==> src/rtl/fetch_queue_if.sv <==
// Fetch queue bus bundle: redirect inputs, instruction-memory handshake and
// the decoded head-of-queue outputs toward IF/ID.
interface fetch_queue_if #(
  parameter int unsigned DEPTH = 4
);
  localparam int unsigned CNT_W = $clog2(DEPTH) + 1;

  logic             redir_early_en;
  logic [31:0]      redir_early_pc;
  logic             redir_en;
  logic [31:0]      redir_pc;

  logic [31:0]      iaddr;
  logic             ireq;
  logic             iready_n;
  logic [31:0]      idata;

  logic             out_valid;
  logic             out_ready;
  logic [31:0]      out_instr;
  logic [31:0]      out_pc;
  logic [31:0]      out_pcp4;
  logic [4:0]       out_rs1;
  logic [4:0]       out_rs2;
  logic [CNT_W-1:0] count;

  modport master (
    input  redir_early_en, redir_early_pc, redir_en, redir_pc,
    input  iready_n, idata, out_ready,
    output iaddr, ireq,
    output out_valid, out_instr, out_pc, out_pcp4, out_rs1, out_rs2, count
  );

  modport slave (
    output redir_early_en, redir_early_pc, redir_en, redir_pc,
    output iready_n, idata, out_ready,
    input  iaddr, ireq,
    input  out_valid, out_instr, out_pc, out_pcp4, out_rs1, out_rs2, count
  );
endinterface

==> src/rtl/fetch_queue.sv <==
// Instruction fetch unit: sequential address generator feeding a small
// circular instruction buffer, flushed by execute/decode-stage redirects.
module fetch_queue #(
  parameter logic [31:0] RESET_PC = 32'h0001_0000,
  parameter int unsigned DEPTH    = 4
) (
  input  logic          clk,
  input  logic          rst,
  fetch_queue_if.master fq
);
  localparam int unsigned PTR_W = $clog2(DEPTH);
  localparam int unsigned CNT_W = PTR_W + 1;
  localparam logic [31:0] NOP   = 32'h0000_0013;

  typedef struct packed {
    logic [31:0] pc;
    logic [31:0] instr;
  } entry_t;

  entry_t           entries_q [DEPTH];
  logic [PTR_W-1:0] head_q;
  logic [PTR_W-1:0] tail_q;
  logic [CNT_W-1:0] cnt_q;
  logic [31:0]      pc_q;

  logic             valid_c;
  logic             pop_c;
  logic             ireq_c;
  logic             redir_c;
  logic             accept_c;
  logic [31:0]      target_c;
  entry_t           head_c;

  // Handshake decode and head-entry selection
  always_comb begin
    valid_c  = 1'b0;
    pop_c    = 1'b0;
    ireq_c   = 1'b0;
    redir_c  = 1'b0;
    accept_c = 1'b0;
    target_c = '0;
    head_c   = '{pc: 32'h0, instr: NOP};

    valid_c  = (cnt_q != '0);
    pop_c    = valid_c & fq.out_ready;
    ireq_c   = (cnt_q < CNT_W'(DEPTH)) | pop_c;
    redir_c  = fq.redir_en | fq.redir_early_en;
    // Execute-stage redirect belongs to the older instruction, so it wins
    target_c = fq.redir_en ? fq.redir_pc : fq.redir_early_pc;
    accept_c = ireq_c & ~fq.iready_n & ~redir_c;
    if (valid_c) begin
      head_c = entries_q[head_q];
    end
  end

  always_ff @(posedge clk) begin
    if (!rst) begin
      pc_q   <= RESET_PC;
      cnt_q  <= '0;
      head_q <= '0;
      tail_q <= '0;
    end else if (redir_c) begin
      pc_q   <= {target_c[31:2], 2'b00};
      cnt_q  <= '0;
      head_q <= '0;
      tail_q <= '0;
    end else begin
      if (accept_c) begin
        pc_q   <= pc_q + 32'd4;
        tail_q <= tail_q + PTR_W'(1);
      end
      if (pop_c) begin
        head_q <= head_q + PTR_W'(1);
      end
      cnt_q <= cnt_q + CNT_W'(accept_c) - CNT_W'(pop_c);
    end
  end

  // Buffer storage has no reset; occupancy alone decides what is valid
  always_ff @(posedge clk) begin
    if (rst && accept_c) begin
      entries_q[tail_q] <= '{pc: pc_q, instr: fq.idata};
    end
  end

  assign fq.iaddr     = pc_q;
  assign fq.ireq      = ireq_c;
  assign fq.count     = cnt_q;
  assign fq.out_valid = valid_c;
  assign fq.out_instr = head_c.instr;
  assign fq.out_pc    = head_c.pc;
  assign fq.out_pcp4  = valid_c ? head_c.pc + 32'd4 : 32'h0;
  assign fq.out_rs1   = head_c.instr[19:15];
  assign fq.out_rs2   = head_c.instr[24:20];
endmodule

==> src/flat_wrapper.sv <==
// flat-port wrapper written by rule: the top's interface ports become plain ports
module fetch_queue_flat 
#(
  parameter logic [31:0] RESET_PC = 32'h0001_0000,
  parameter int unsigned DEPTH    = 4
)
  (clk, rst, fq_redir_early_en, fq_redir_early_pc, fq_redir_en, fq_redir_pc, fq_iready_n, fq_idata, fq_out_ready, fq_iaddr, fq_ireq, fq_out_valid, fq_out_instr, fq_out_pc, fq_out_pcp4, fq_out_rs1, fq_out_rs2, fq_count);
  fetch_queue_if #(.DEPTH(DEPTH)) fq_i ();
  input  logic clk;
  input  logic rst;
  input wire logic [$bits(fq_i.redir_early_en)-1:0] fq_redir_early_en;
  input wire logic [$bits(fq_i.redir_early_pc)-1:0] fq_redir_early_pc;
  input wire logic [$bits(fq_i.redir_en)-1:0] fq_redir_en;
  input wire logic [$bits(fq_i.redir_pc)-1:0] fq_redir_pc;
  input wire logic [$bits(fq_i.iready_n)-1:0] fq_iready_n;
  input wire logic [$bits(fq_i.idata)-1:0] fq_idata;
  input wire logic [$bits(fq_i.out_ready)-1:0] fq_out_ready;
  output wire logic [$bits(fq_i.iaddr)-1:0] fq_iaddr;
  output wire logic [$bits(fq_i.ireq)-1:0] fq_ireq;
  output wire logic [$bits(fq_i.out_valid)-1:0] fq_out_valid;
  output wire logic [$bits(fq_i.out_instr)-1:0] fq_out_instr;
  output wire logic [$bits(fq_i.out_pc)-1:0] fq_out_pc;
  output wire logic [$bits(fq_i.out_pcp4)-1:0] fq_out_pcp4;
  output wire logic [$bits(fq_i.out_rs1)-1:0] fq_out_rs1;
  output wire logic [$bits(fq_i.out_rs2)-1:0] fq_out_rs2;
  output wire logic [$bits(fq_i.count)-1:0] fq_count;
  assign fq_i.redir_early_en = fq_redir_early_en;
  assign fq_i.redir_early_pc = fq_redir_early_pc;
  assign fq_i.redir_en = fq_redir_en;
  assign fq_i.redir_pc = fq_redir_pc;
  assign fq_i.iready_n = fq_iready_n;
  assign fq_i.idata = fq_idata;
  assign fq_i.out_ready = fq_out_ready;
  assign fq_iaddr = fq_i.iaddr;
  assign fq_ireq = fq_i.ireq;
  assign fq_out_valid = fq_i.out_valid;
  assign fq_out_instr = fq_i.out_instr;
  assign fq_out_pc = fq_i.out_pc;
  assign fq_out_pcp4 = fq_i.out_pcp4;
  assign fq_out_rs1 = fq_i.out_rs1;
  assign fq_out_rs2 = fq_i.out_rs2;
  assign fq_count = fq_i.count;
  fetch_queue #(.RESET_PC(RESET_PC), .DEPTH(DEPTH)) u_core (.clk(clk), .rst(rst), .fq(fq_i));
endmodule
==> config.mk <==
export PLATFORM = ihp-sg13g2
export DESIGN_NAME = fetch_queue_flat
export DESIGN_NICKNAME = d
export VERILOG_FILES = /design/src/rtl/fetch_queue_if.sv /design/src/rtl/fetch_queue.sv /design/src/flat_wrapper.sv
export SDC_FILE = /design/constraint.sdc
export NUM_CORES = 1
export LEC_CHECK = 0
export ABC_AREA = 1
export CORE_ASPECT_RATIO = 1.75
export CORE_MARGIN = 24
export CORE_UTILIZATION = 40
export CTS_BUF_LIST = sg13g2_buf_16
export DETAILED_ROUTE_END_ITERATION = 10
export DONT_BUFFER_PORTS = 1
export GPL_ROUTABILITY_DRIVEN = 0
export SLEW_MARGIN = 15
export SYNTH_ARGS = -nofsm -noshare
export SYNTH_HDL_FRONTEND = slang
export SYNTH_SLANG_ARGS = --single-unit
==> constraint.sdc <==
create_clock -name clk -period 4.35 [get_ports clk]
set_input_delay 0.435 -clock clk [delete_from_list [all_inputs] [get_ports clk]]
set_output_delay 0.435 -clock clk [all_outputs]
set_load 0.03 [all_outputs]
Word level (Yosys, flattened, before mapping):

Memory sizes are Yosys's and may differ from the RTL's. A register that Yosys moved wholly into a read port is not among the register bits.
Cells that the tools add are included.

* add/sub/neg operators: 6
* multipliers: 0
* divide/modulo/power cells: 0
* magnitude comparators: 1
* eq/ne operators: 0
* shifts and indexed selects: 0
* multiplexer cells: 9
* bitwise logic cells: 8
* reductions and logical operators: 4

Operators with widths (number)
* $mux W32: 4
* $add A32 B3 Y32 const B: 2
* $mux W64: 1
* $add A2 B1 Y2 const B: 2
* $mux W2: 2
* $add A3 B1 Y3: 1
* $and A1 B1 Y1: 3
* $lt A3 B3 Y1 const B: 1
* $not A1 Y1: 3
* $reduce_bool A3 Y1: 1
* $sub A3 B1 Y3: 1
* $mux W1: 2
* $or A1 B1 Y1: 2
* $reduce_bool A2 Y1: 1
* $reduce_or A2 Y1: 1
* $logic_and A1 B1 Y1: 1

* bits in registers: 39
* bits in latches: 0
* bits in writable memories: 256
* ROM bits: 0
* bits of input ports: 102
* output and inout bits: 143
* word-level logic and storage cells: 34
* memories kept: 1

Memories
* u_core.entries_q: depth 4, width 64, read ports 1, clocked after Yosys merged registers in 1, write ports 1, RTL line fetch_queue.sv:20 `entry_t entries_q [DEPTH];`

Depth between registers and ports, before layout:

Gate-level depths: netlist of run 1.

* word-level depth: 8
* mapped depth: 18
* mapped depth without buffers: 17

Worst setup path before layout of run 1:

No wires, ideal clock.

* kind: reg2out
* from: register with a tool-made name
* to: output fq_out_pcp4[30]
* arrival: 2.431 ns
* data required time: 3.915 ns
* path slack: 1.484 ns
* stages on the path, launching flop included: 14
* buffers on the path: 4
* cell sequence: dfrbpq_1 > buf_2 > buf_2 > buf_2 > buf_2 > a21oi_1 > a221oi_1 > nand2_1 > nor3_1 > nand4_1 > nor3_2 > nand4_1 > nor3_1 > xor2_1

RTL lines
* end: declaration: RTL line flat_wrapper.sv:23 `output wire logic [$bits(fq_i.out_pcp4)-1:0] fq_out_pcp4;`

Worst setup path after layout of run 1:

* from: register u_core.cnt_q[1] (netlist: u_core.fq.count[1])
* to: output fq_out_pcp4[30]

* cells in the longest elaborated chain, start to end: 4

Ends and longest elaborated chain
* start: declaration: RTL line fetch_queue.sv:23 `logic [CNT_W-1:0] cnt_q;`
* start signal: assignment: RTL line fetch_queue.sv:75 `cnt_q <= cnt_q + CNT_W'(accept_c) - CNT_W'(pop_c);`
* $reduce_bool A3 Y1: RTL line fetch_queue.sv:44 `valid_c = (cnt_q != '0);`
* $mux W64: RTL line fetch_queue.sv:51 `if (valid_c) begin`
* via fq_out_pc[6]: RTL line flat_wrapper.sv:22 `output wire logic [$bits(fq_i.out_pc)-1:0] fq_out_pc;`
* $add A32 B3 Y32: RTL line fetch_queue.sv:92 `assign fq.out_pcp4 = valid_c ? head_c.pc + 32'd4 : 32'h0;`
* $mux W32: RTL line fetch_queue.sv:92

The timed path passes the listed nets, and every way through them passes these cells.

==> out/metrics.csv, run 1 <==
stage;metric;value;unit
run_status;status;complete, no violations;
cts;worst skew pair latency;0.27;ns
die;Starting Density;40.6;%
routing;vias after detailed routing;12618;
sta;Final Setup Violations;0;
grt;largest net degree at the start of global routing;29;
cts;Num CTS Buffers;45;
die;FP Rows;89;
grt;vias in the first global route;12528;
synthesis;sequential fraction of the synthesis area;52.9;%
grt;layer with the highest usage;Metal2;
cts;Post-CTS Hold Fix Bufs;0;
sta;fin crit share;86.7;%
routing;First-pass DRT Iterations;5;
place;detailed placement HPWL;46.8;mm
power_and_ir_drop;Power Density;210;nW/um^2
synthesis;flops & latches, synth;287;
critical_path;Worst setup SP type;register;
cts;clk sinks;287;
die;die area;94400;um^2
grt;total gr overflow;0;
critical_path;CP required;3.91;ns
sta;Clock Skews;0.00741;ns
synthesis;Yosys cell types;29;
sta;minimum clock period;3.77;ns
cts;root buf cell;buf_16;
critical_path;Crit. Startpoint;u_core.fq.count[1];
power_and_ir_drop;maximum VDD drop;0.00957;V
critical_path;Arrival @ worst endpoint;3.34;ns
grt;GR Metal2 Demand/Resource;20.1;%
sta;Max Fclk;0.265;GHz
cts;CTS tree;built;
synthesis;Avg Inst Size Synth;14.8;um^2
grt;grt Metal4 use;0.140;%
cts;Max H-tree Level;3;
sta;Fin. Hold Viols;0;
critical_path;worst-path maximum fanout;6;
layout;diode count;0;
layout;NumNets Final;2285;
grt;GRT Total Usage;8.09;%
worst_hold_path;Hold Path Class;input port to register;
sta;Worst Tran Pin Value;0.649;ns
critical_path;crit path kind;register to primary output;
synthesis;Synth Warn #;1;
critical_path;r2r worst-path depth;16;
routing;initial detailed-routing violation count;680;
sta;max-fanout violation count;0;
routing;Metal2 Wirelength;31.3;mm
sta;fin worst setup slack;0.578;ns
critical_path;worst reg2reg path startpoint;u_core.fq.iaddr[3];
routing;Routed WL;58.9;mm
die;Die Ht;389;um
place;port bufs;0;
layout;Core Util, Final;48.1;%
die;Die Width;243;um
cts;Max Buffers Root-to-Sink;3;
synthesis;gate count after technology mapping;1794;
power_and_ir_drop;Leakage;2250;nW
routing;via/cell ratio;5.77;
die;Tapcells;0;
critical_path;crit end category;primary output;
cts;clock transition at the registers of the reported paths;0.03;ns
critical_path;end of the critical path;fq_out_pcp4[30];
routing;Metal3 WL;26.1;mm
synthesis;netlist area before placement;26600;um^2
die;core area;65400;um^2
grt;Metal3 usage;12.7;%
routing;DRC violations left;0;
die;I/O pins;245;
grt;initial antenna violation count;0;
layout;share of cells above drive strength 1;3.98;%
layout;Syn-to-layout area delta;18.6;%
sta;Slew Viols, Final;0;
critical_path;Worst R2R End;u_core.fq.iaddr[30];
sta;TNS Setup;0;ns
sta;Worst slew margin;74.1;%
sta;RSZ-0062 raised after global routing;no;
run;Max-Cap Viols;0;
grt;first-pass GRT wire length;89.0;mm
routing;Metal4 WL;1.45;mm
place;Place WS;0.591;ns
routing;WL/cell;26.9;um
routing;final antenna-violating net count;0;
critical_path;Reg2Reg Setup Slack;1.44;ns
logic make-up after synthesis:
kind of cell | count (synthesis) | share of synthesized area, %
simple gates | 584 | 17.6
compound gates | 559 | 19.7
buf+inv | 332 | 7.90
flops | 287 | 52.9
xor+xnor | 16 | 0.875
mux | 14 | 0.957
other cells | 2 | 0.0547
power by group:
part | total, W | internal, W | switching (W)
Combinational | 0.000318 | 0.000109 | 0.000209
Sequential | 0.00383 | 0.00375 | 0.0000759
Clock | 0.00245 | 0.00164 | 0.000813
Total | 0.00660 | 0.00550 | 0.00110
worst max-delay path, stage by stage, from the launching register on:
cell	delay, ns
dfrbpq_1	0.30
inv_1	0.07
nand3_1	0.10
inv_1	0.15
a21oi_2	0.24
nand4_1	0.36
nor3_2	0.32
nand4_1	0.20
nor3_1	0.23
nand4_1	0.17
nor3_2	0.21
nand4_1	0.24
nor3_1	0.20
xor2_1	0.18
buf_8	0.12
metal layers:
| layer | vias to the layer above | share of wire (%) |
|---|---|---|
| Metal1 | 6630 | - |
| Metal2 | 5771 | 53 |
| Metal3 | 217 | 44 |
| Metal4 | 0 | 2.5 |
| Metal5 | - | 0 |
synthesized netlist by cell type:
cell type | number | area share, %
tiehi | 1 | 0.027
buf_8 | 1 | 0.089
nand3_1 | 70 | 2.4
tielo | 1 | 0.027
nand2b_1 | 75 | 2.6
nand2_1 | 326 | 8.9
dfrbpq_1 | 287 | 53
a221oi_1 | 20 | 1.1
inv_1 | 191 | 3.9
a21o_1 | 6 | 0.29
nor2_1 | 68 | 1.9
nor3_1 | 13 | 0.44
buf_4 | 1 | 0.055
nor2b_1 | 4 | 0.14
a21oi_1 | 161 | 5.5
nor2_2 | 2 | 0.082
buf_1 | 130 | 3.6
inv_2 | 3 | 0.082
nor3_2 | 8 | 0.49
xnor2_1 | 10 | 0.55
and2_1 | 4 | 0.14
buf_2 | 6 | 0.20
nand2_2 | 2 | 0.082
mux2_1 | 14 | 0.96
nand4_1 | 10 | 0.41
o21ai_1 | 359 | 12
nor4_1 | 2 | 0.082
xor2_1 | 6 | 0.33
a22oi_1 | 13 | 0.53
layout make-up:
| cell class | count | area, um^2 |
|---|---|---|
| Clock buffer | 49 | 2220 |
| Clock inverter | 1 | 5.44 |
| Fill cell | 3972 | 33900 |
| Inverter | 194 | 1060 |
| Multi-Input combinational cell | 1173 | 10400 |
| Sequential cell | 287 | 14100 |
| Tie cell | 293 | 2130 |
| Timing Repair Buffer | 189 | 1620 |
state kept, by name, summed over array words and instances (netlist names), named ones only:
signal / cells
u_core.entries_q: 248
u_core.fq.iaddr: 30
u_core.fq.count: 3
u_core.head_q: 2
u_core.tail_q: 2
what timing repair did:
item	in CTS	in global routing
gates resized for setup	0	2
hold endpoints to repair	0	0
setup endpoints to repair	0	3
setup buffers	0	1
cells in the final DEF, fill, tap and decap left out, types with 4 or more instances in the layout:
cell type / n
nand3_1: 70
xor2_1: 6
tiehi: 287
mux2_1: 14
xnor2_1: 10
nor3_2: 8
nand2_1: 326
nand4_1: 10
a21oi_1: 160
buf_8: 13
buf_1: 168
a21o_1: 6
inv_1: 191
o21ai_1: 359
nor2b_1: 4
tielo: 6
dfrbpq_1: 287
a22oi_1: 13
buf_2: 4
buf_16: 49
nor2_1: 68
inv_2: 4
and2_1: 4
nand2b_1: 75
a221oi_1: 20
buf_4: 4
nor3_1: 13
how the worst min path moves through the flow:
stage | from | endpoint | slack [ns] | depth (start not counted)
finish | rst | u_core.fq.iaddr[16] | 0.24 | 1
global route | rst | u_core.fq.iaddr[16] | 0.21 | 1
CTS | rst | u_core.fq.iaddr[16] | 0.21 | 1
detailed placement | u_core.entries_q[1][22] | u_core.entries_q[1][22] | 0.28 | 2
global placement | u_core.entries_q[0][12] | u_core.entries_q[0][12] | 0.28 | 2
floorplan | u_core.entries_q[0][10] | u_core.entries_q[0][10] | 0.27 | 2
metrics by stage:
stage               std cells  cell area (um^2)  hold slack (ns)  total power (W)
detailed placement       2135             29200            0.279          0.00417
finish                   2186             31500            0.242          0.00660
global placement         2135             29200            0.275          0.00416
CTS                      2185             31500            0.207          0.00663
global route             2186             31500            0.209          0.00678
floorplan                2085             28700            0.266          0.00408
No activity file was read; power rests on OpenSTA's default activity.
==> inputs of run 2 (changes only) <==
--- a/config.mk
+++ b/config.mk
@@ -8,11 +8,12 @@
 export ABC_AREA = 1
 export CORE_ASPECT_RATIO = 1.75
 export CORE_MARGIN = 24
-export CORE_UTILIZATION = 40
+export CORE_UTILIZATION = 50
 export CTS_BUF_LIST = sg13g2_buf_16
 export DETAILED_ROUTE_END_ITERATION = 10
 export DONT_BUFFER_PORTS = 1
 export GPL_ROUTABILITY_DRIVEN = 0
+export PLACE_DENSITY = 0.68
 export SLEW_MARGIN = 15
 export SYNTH_ARGS = -nofsm -noshare
 export SYNTH_HDL_FRONTEND = slang
==> run 2 against run 1 <==
Compared with the run above: hold slack lost 0.0023 ns; register-to-register slack worse by 0.03 ns; clock power hardly changed; critical path depth grew 2; via count barely moved; power shrank 0.22%; worst setup slack worse by 0.19 ns; count of clock-buffer cells in the layout unchanged; cell count shrank 0.18%; sequential share of layout area is 0.13 points higher.
==> out/metrics.csv, run 2 (same netlist as run 1, synthesis figures left out) <==
stage;metric;value;unit;change
sta;max-fanout violation count;0;;unchanged
grt;GRT Total Usage;9.23;%;was 8.09%
critical_path;worst-path maximum fanout;8;;was 6
sta;fin crit share;91.2;%;was 86.7%
die;Die Ht;353;um;was 389 um
critical_path;Arrival @ worst endpoint;3.53;ns;was 3.34 ns
die;die area;78400;um^2;was 94,400 um^2
routing;DRC violations left;0;;unchanged
routing;vias after detailed routing;12610;;was 12,618
cts;Num CTS Buffers;45;;unchanged
sta;Clock Skews;0.00541;ns;was 0.00741 ns
cts;worst skew pair latency;0.27;ns;about the same
cts;clk sinks;287;;unchanged
power_and_ir_drop;Power Density;210;nW/um^2;about the same
routing;WL/cell;25.4;um;was 26.9 um
worst_hold_path;Hold Crit Depth;1;;unchanged
routing;Metal3 WL;25.0;mm;was 26.1 mm
layout;commonest non-fill, non-tap cell in the layout;o21ai_1;;unchanged
routing;First-pass DRT Iterations;5;;unchanged
routing;final antenna-violating net count;0;;unchanged
critical_path;Reg2Reg Setup Slack;1.41;ns;was 1.44 ns
layout;max reg flops;248;;unchanged
layout;most frequent cells in the layout;o21ai_1 (359), nand2_1 (326), dfrbpq_1 (287), tiehi (287), inv_1 (192);;was o21ai_1 (359), nand2_1 (326), dfrbpq_1 (287), tiehi (287), inv_1 (191)
power_and_ir_drop;Power Total;0.00659;W;was 0.00660 W
power_and_ir_drop;Leakage;1430;nW;was 2250 nW
routing;Routed WL;55.4;mm;was 58.9 mm
grt;largest net degree at the start of global routing;29;;unchanged
power_and_ir_drop;maximum VDD drop;0.00315;V;was 0.00957 V
place;port bufs;0;;unchanged
routing;Metal4 WL;1.34;mm;was 1.45 mm
die;FP Rows;79;;was 89
sta;Max Fclk;0.252;GHz;was 0.265 GHz
cts;CTS tree;built;;unchanged
grt;total gr overflow;0;;unchanged
die;core area;51900;um^2;was 65,400 um^2
die;I/O pins;245;;unchanged
cts;root buf cell;buf_16;;unchanged
critical_path;Worst setup SP type;register;;unchanged
sta;Final Setup Violations;0;;unchanged
routing;via/cell ratio;5.78;;was 5.77
routing;initial detailed-routing violation count;586;;was 680
sta;TNS Setup;0;ns;unchanged
cts;clock transition at the registers of the reported paths;0.02;ns;was 0.03 ns
layout;area taken by multi-input logic gates;10400;um^2;about the same
layout;share of cells above drive strength 1;3.71;%;was 3.98%
layout;NumNets Final;2281;;was 2,285
sta;RSZ-0062 raised after global routing;no;;unchanged
worst_hold_path;Hold Path Class;input port to register;;unchanged
sta;Fin. Hold Viols;0;;unchanged
cts;post_cts resized;0;;unchanged
sta;Worst slew margin;64.5;%;was 74.1%
critical_path;r2r worst-path depth;17;;was 16
critical_path;crit path kind;register to primary output;;unchanged
critical_path;Worst R2R End;u_core.fq.iaddr[30];;unchanged
grt;first-pass GRT wire length;84.4;mm;was 89.0 mm
sta;minimum clock period;3.97;ns;was 3.77 ns
critical_path;worst reg2reg path startpoint;u_core.fq.iaddr[4];;was u_core.fq.iaddr[3]
sta;Slew Viols, Final;0;;unchanged
run_status;status;complete, no violations;;unchanged
layout;Reg area;14100;um^2;unchanged
critical_path;end of the critical path;fq_out_pcp4[30];;unchanged
cts;Max H-tree Level;3;;unchanged
layout;largest reg by FF count;u_core.entries_q;;unchanged
layout;diode count;0;;unchanged
cts;Setup Fix Bufs, Post-CTS;0;;unchanged
grt;initial antenna violation count;0;;unchanged
layout;fillers;2799;;was 3,972
critical_path;CP required;3.91;ns;about the same
critical_path;crit end category;primary output;;unchanged
sta;Worst Tran Pin Value;0.890;ns;was 0.649 ns
die;Tapcells;0;;unchanged
layout;Syn-to-layout area delta;18.2;%;was 18.6%
cts;Post-CTS Hold Fix Bufs;0;;unchanged
run;Max-Cap Viols;0;;unchanged
cts;Max Buffers Root-to-Sink;3;;unchanged
die;Starting Density;51.2;%;was 40.6%
routing;Metal2 Wirelength;29.0;mm;was 31.3 mm
grt;vias in the first global route;12322;;was 12,528
place;detailed placement HPWL;43.7;mm;was 46.8 mm
die;Die Width;222;um;was 243 um
[run 2: changes by cell type in the layout (fill, tap and decap cells not counted), sizes merged]
| cell | before | now |
|---|---|---|
| buf | 238 | 234 |
[run 2: layout make-up]
class	instances	area share (%)
Sequential cell	287	44.8
Multi-Input combinational cell	1173	33.1
Clock buffer	49	7.08
Tie cell	293	6.77
Timing Repair Buffer	185	4.90
Inverter	194	3.38
Clock inverter	1	0.0173
[run 2: worst max-delay path, cell delays in order (launching register included)]
cell	delay, ns
dfrbpq_1	0.19
buf_1	0.18
buf_1	0.20
buf_1	0.19
buf_1	0.18
buf_1	0.22
a21oi_1	0.12
a221oi_1	0.15
buf_1	0.23
nand2_1	0.16
nor3_1	0.19
nand4_1	0.19
nor3_2	0.25
nand4_1	0.28
nor3_1	0.21
xor2_1	0.18
buf_8	0.12
[run 2: layer usage]
| layer | part of all wire [%] | GRT usage [%] | vias up |
|---|---|---|---|
| Metal1 | - | - | 6622 |
| Metal4 | 2.4 | 0.0656 | 0 |
| Metal3 | 45 | 14.8 | 242 |
| Metal2 | 52 | 22.8 | 5746 |
| Metal5 | 0 | 0 | - |
[run 2: worst min path at each step]
stage | start | endpoint
6_report | rst | u_core.fq.iaddr[16]
5_1_grt | rst | u_core.fq.iaddr[16]
4_1_cts | rst | u_core.fq.iaddr[16]
3_5_place_dp | u_core.entries_q[0][7] | u_core.entries_q[0][7]
3_3_place_gp | u_core.entries_q[0][26] | u_core.entries_q[0][26]
2_1_floorplan | u_core.entries_q[0][10] | u_core.entries_q[0][10]
[run 2: through the flow]
| stage | setup WS, ns | cells | instance area (um^2) | hold slack, ns | utilization (%) |
|---|---|---|---|---|---|
| after floorplan | 1.48 | 2085 | 28700 | 0.266 | - |
| after global routing | 0.0653 | 2182 | 31400 | 0.213 | 60.5 |
| after detailed placement | 0.701 | 2132 | 29200 | 0.279 | 56.2 |
| after CTS | 0.379 | 2182 | 31400 | 0.217 | 60.5 |
| after global placement | 0.765 | 2132 | 29200 | 0.275 | 56.2 |
| final | 0.384 | 2182 | 31400 | 0.240 | 60.5 |
[run 2: power breakdown]
group	switching [W]	total, W	internal [W]
Combinational	0.000203	0.000312	0.000109
Clock	0.000808	0.00245	0.00164
Sequential	0.0000743	0.00383	0.00375
Total	0.00109	0.00659	0.00550
==> inputs of run 3 (changes only) <==
--- a/config.mk
+++ b/config.mk
@@ -13,7 +13,7 @@
 export DETAILED_ROUTE_END_ITERATION = 10
 export DONT_BUFFER_PORTS = 1
 export GPL_ROUTABILITY_DRIVEN = 0
-export PLACE_DENSITY = 0.68
+export PLACE_DENSITY = 0.64
 export SLEW_MARGIN = 15
 export SYNTH_ARGS = -nofsm -noshare
 export SYNTH_HDL_FRONTEND = slang
==> run 3 against run 2 <==
Compared with the run above: via count fell by 0.28%; cell area is 0.19% higher; register-to-register slack improved by 0.05 ns; global-route usage is 0.26 points higher; highest routed layer unchanged; combinational power rose by 1%; wire length increased by 2.2%.
==> out/metrics.csv, run 3 (same netlist as run 1, synthesis figures left out) <==
stage;metric;value;unit;change
routing;Metal3 WL;25.0;mm;about the same
routing;initial detailed-routing violation count;605;;was 586
critical_path;Crit-path slowest cell;nand4_1;;unchanged
critical_path;slowest stage delay, CP;0.40;ns;was 0.28 ns
critical_path;worst-path maximum fanout;6;;was 8
layout;NumNets Final;2288;;was 2,281
routing;Metal2 Wirelength;29.8;mm;was 29.0 mm
power_and_ir_drop;P_sw;0.00108;W;was 0.00109 W
cts;clock transition at the registers of the reported paths;0.03;ns;was 0.02 ns
routing;Metal4 WL;1.82;mm;was 1.34 mm
critical_path;worst-path cell chain;inv_1 -> nand3_1 -> inv_1 -> a21oi_1 -> nand4_1 -> nor3_2 -> nand4_1 -> nor3_1 -> nand4_1 -> nor3_2 -> nand4_1 -> nor3_1 -> xor2_1 -> buf_8;;was buf_1 -> buf_1 -> buf_1 -> buf_1 -> buf_1 -> a21oi_1 -> a221oi_1 -> buf_1 -> nand2_1 -> nor3_1 -> nand4_1 -> nor3_2 -> nand4_1 -> nor3_1 -> xor2_1 -> buf_8
sta;Clock Skews;0.0155;ns;was 0.00541 ns
layout;commonest non-fill, non-tap cell in the layout;o21ai_1;;unchanged
cts;worst skew pair latency;0.28;ns;was 0.27 ns
power_and_ir_drop;Internal;0.00550;W;about the same
run_status;status;complete, no violations;;unchanged
cts;Max H-tree Level;3;;unchanged
place;port bufs;0;;unchanged
run;Max-Cap Viols;0;;unchanged
power_and_ir_drop;Sw Ratio;16.4;%;was 16.5%
critical_path;crit path kind;register to primary output;;unchanged
sta;fin crit share;87.6;%;was 91.2%
cts;post_cts resized;0;;unchanged
cts;clk sinks;287;;unchanged
die;Starting Density;51.2;%;unchanged
grt;GRT Total Usage;9.50;%;was 9.23%
die;Die Ht;353;um;unchanged
routing;final antenna-violating net count;0;;unchanged
die;Die Width;222;um;unchanged
layout;diode count;0;;unchanged
layout;largest reg by FF count;u_core.entries_q;;unchanged
routing;First-pass DRT Iterations;4;;was 5
critical_path;Worst setup SP type;register;;unchanged
power_and_ir_drop;clock share of power;37.1;%;was 37.2%
die;die area;78400;um^2;unchanged
sta;max-fanout violation count;0;;unchanged
critical_path;Arrival @ worst endpoint;3.38;ns;was 3.53 ns
routing;vias after detailed routing;12575;;was 12,610
power_and_ir_drop;Leakage;1420;nW;was 1430 nW
sta;minimum clock period;3.81;ns;was 3.97 ns
grt;total gr overflow;0;;unchanged
critical_path;crit end category;primary output;;unchanged
power_and_ir_drop;Seq pwr share;58.2;%;was 58.1%
critical_path;most frequent CP cell;nand4_1;;was buf_1
cts;Setup Fix Bufs, Post-CTS;0;;unchanged
power_and_ir_drop;Power Density;209;nW/um^2;was 210 nW/um^2
cts;CTS tree;built;;unchanged
die;I/O pins;245;;unchanged
power_and_ir_drop;maximum VDD drop;0.00293;V;was 0.00315 V
cts;Max Buffers Root-to-Sink;3;;unchanged
grt;vias in the first global route;12498;;was 12,322
grt;initial antenna violation count;0;;unchanged
sta;Worst slew margin;75.8;%;was 64.5%
cts;root buf cell;buf_16;;unchanged
sta;Slew Viols, Final;0;;unchanged
layout;Syn-to-layout area delta;18.5;%;was 18.2%
sta;Final Setup Violations;0;;unchanged
layout;share of cells above drive strength 1;3.65;%;was 3.71%
cts;Post-CTS Hold Fix Bufs;0;;unchanged
layout;max reg flops;248;;unchanged
die;FP Rows;79;;unchanged
die;Tapcells;0;;unchanged
routing;uppermost layer routed;Metal4;;unchanged
routing;Routed WL;56.6;mm;was 55.4 mm
critical_path;Buf/Inv on CP;3;;was 7
sta;Worst Tran Pin Value;0.606;ns;was 0.890 ns
sta;RSZ-0062 raised after global routing;no;;unchanged
critical_path;crit-path leading delay family;simple AND/OR/NAND/NOR gates;;was buffers and inverters
routing;via/cell ratio;5.74;;was 5.78
routing;DRC violations left;0;;unchanged
layout;most frequent cells in the layout;o21ai_1 (359), nand2_1 (326), dfrbpq_1 (287), tiehi (287), inv_1 (192);;unchanged
layout;Core Util, Final;60.6;%;was 60.5%
worst_hold_path;Hold Path Class;input port to register;;unchanged
sta;Max Fclk;0.262;GHz;was 0.252 GHz
routing;WL/cell;25.9;um;was 25.4 um
sta;Fin. Hold Viols;0;;unchanged
grt;first-pass GRT wire length;86.9;mm;was 84.4 mm
die;core area;51900;um^2;unchanged
grt;largest net degree at the start of global routing;29;;unchanged
sta;TNS Setup;0;ns;unchanged
critical_path;CP required;3.91;ns;about the same
power_and_ir_drop;Gate power share;4.8;%;was 4.7%
cts;Num CTS Buffers;45;;unchanged
place;detailed placement HPWL;44.9;mm;was 43.7 mm
## run 3: metrics by stage
stage          hold WS, ns  power (W)  cells  cell area [um^2]  worst slack, ns
6_report             0.247    0.00658   2189             31500            0.538
5_1_grt              0.208    0.00676   2189             31500            0.101
2_1_floorplan        0.266    0.00408   2085             28700             1.48
3_3_place_gp         0.275    0.00415   2139             29200            0.747
4_1_cts              0.237    0.00660   2189             31500            0.426
3_5_place_dp         0.279    0.00416   2139             29200            0.741
## run 3: path summary, 6_finish.rpt
| path | slack [ns] | startpoint | cells past startpoint | endpoint |
|---|---|---|---|---|
| setup / recovery | 0.54 | u_core.fq.count[1] | 14 | fq_out_pcp4[30] |
| hold / removal | 0.25 | rst | 1 | u_core.fq.iaddr[16] |
| setup reg to reg | 1.46 | u_core.fq.iaddr[2] | 17 | u_core.fq.iaddr[31] |
| hold reg to reg | 0.28 | u_core.entries_q[0][9] | 2 | u_core.entries_q[0][9] |
## run 3: worst register-to-register path, stage delays in order (launching register included)
cell	delay, ns
dfrbpq_1	0.33
nand2_2	0.15
nor2_2	0.08
nand2_2	0.07
nor2_2	0.09
nand3_1	0.20
nor3_2	0.14
nand4_1	0.26
nor3_2	0.18
nand4_1	0.22
nor3_2	0.18
nand4_1	0.24
nor3_2	0.21
nand2_1	0.15
inv_1	0.08
nand2_1	0.06
nand2_1	0.05
a21oi_1	0.07
## run 3: layer usage
layer / up-vias / global-route usage, %
Metal5: - / 0
Metal1: 6625 / -
Metal3: 268 / 15.1
Metal4: 0 / 0.208
Metal2: 5682 / 23.5
## run 3: cell type report
type	instances	area [um^2]
Fill cell	2844	20400
Sequential cell	287	14100
Timing Repair Buffer	192	1600
Multi-Input combinational cell	1173	10400
Tie cell	293	2130
Inverter	194	1060
Clock buffer	49	2220
Clock inverter	1	5.44
## run 3: power by group through the flow
stage               Combinational, W  Sequential, W  Clock (W)
floorplan                   0.000246        0.00384          0
global placement            0.000299        0.00385          0
detailed placement          0.000308        0.00386          0
CTS                         0.000310        0.00383    0.00247
global route                0.000360        0.00384    0.00256
finish                      0.000316        0.00383    0.00244
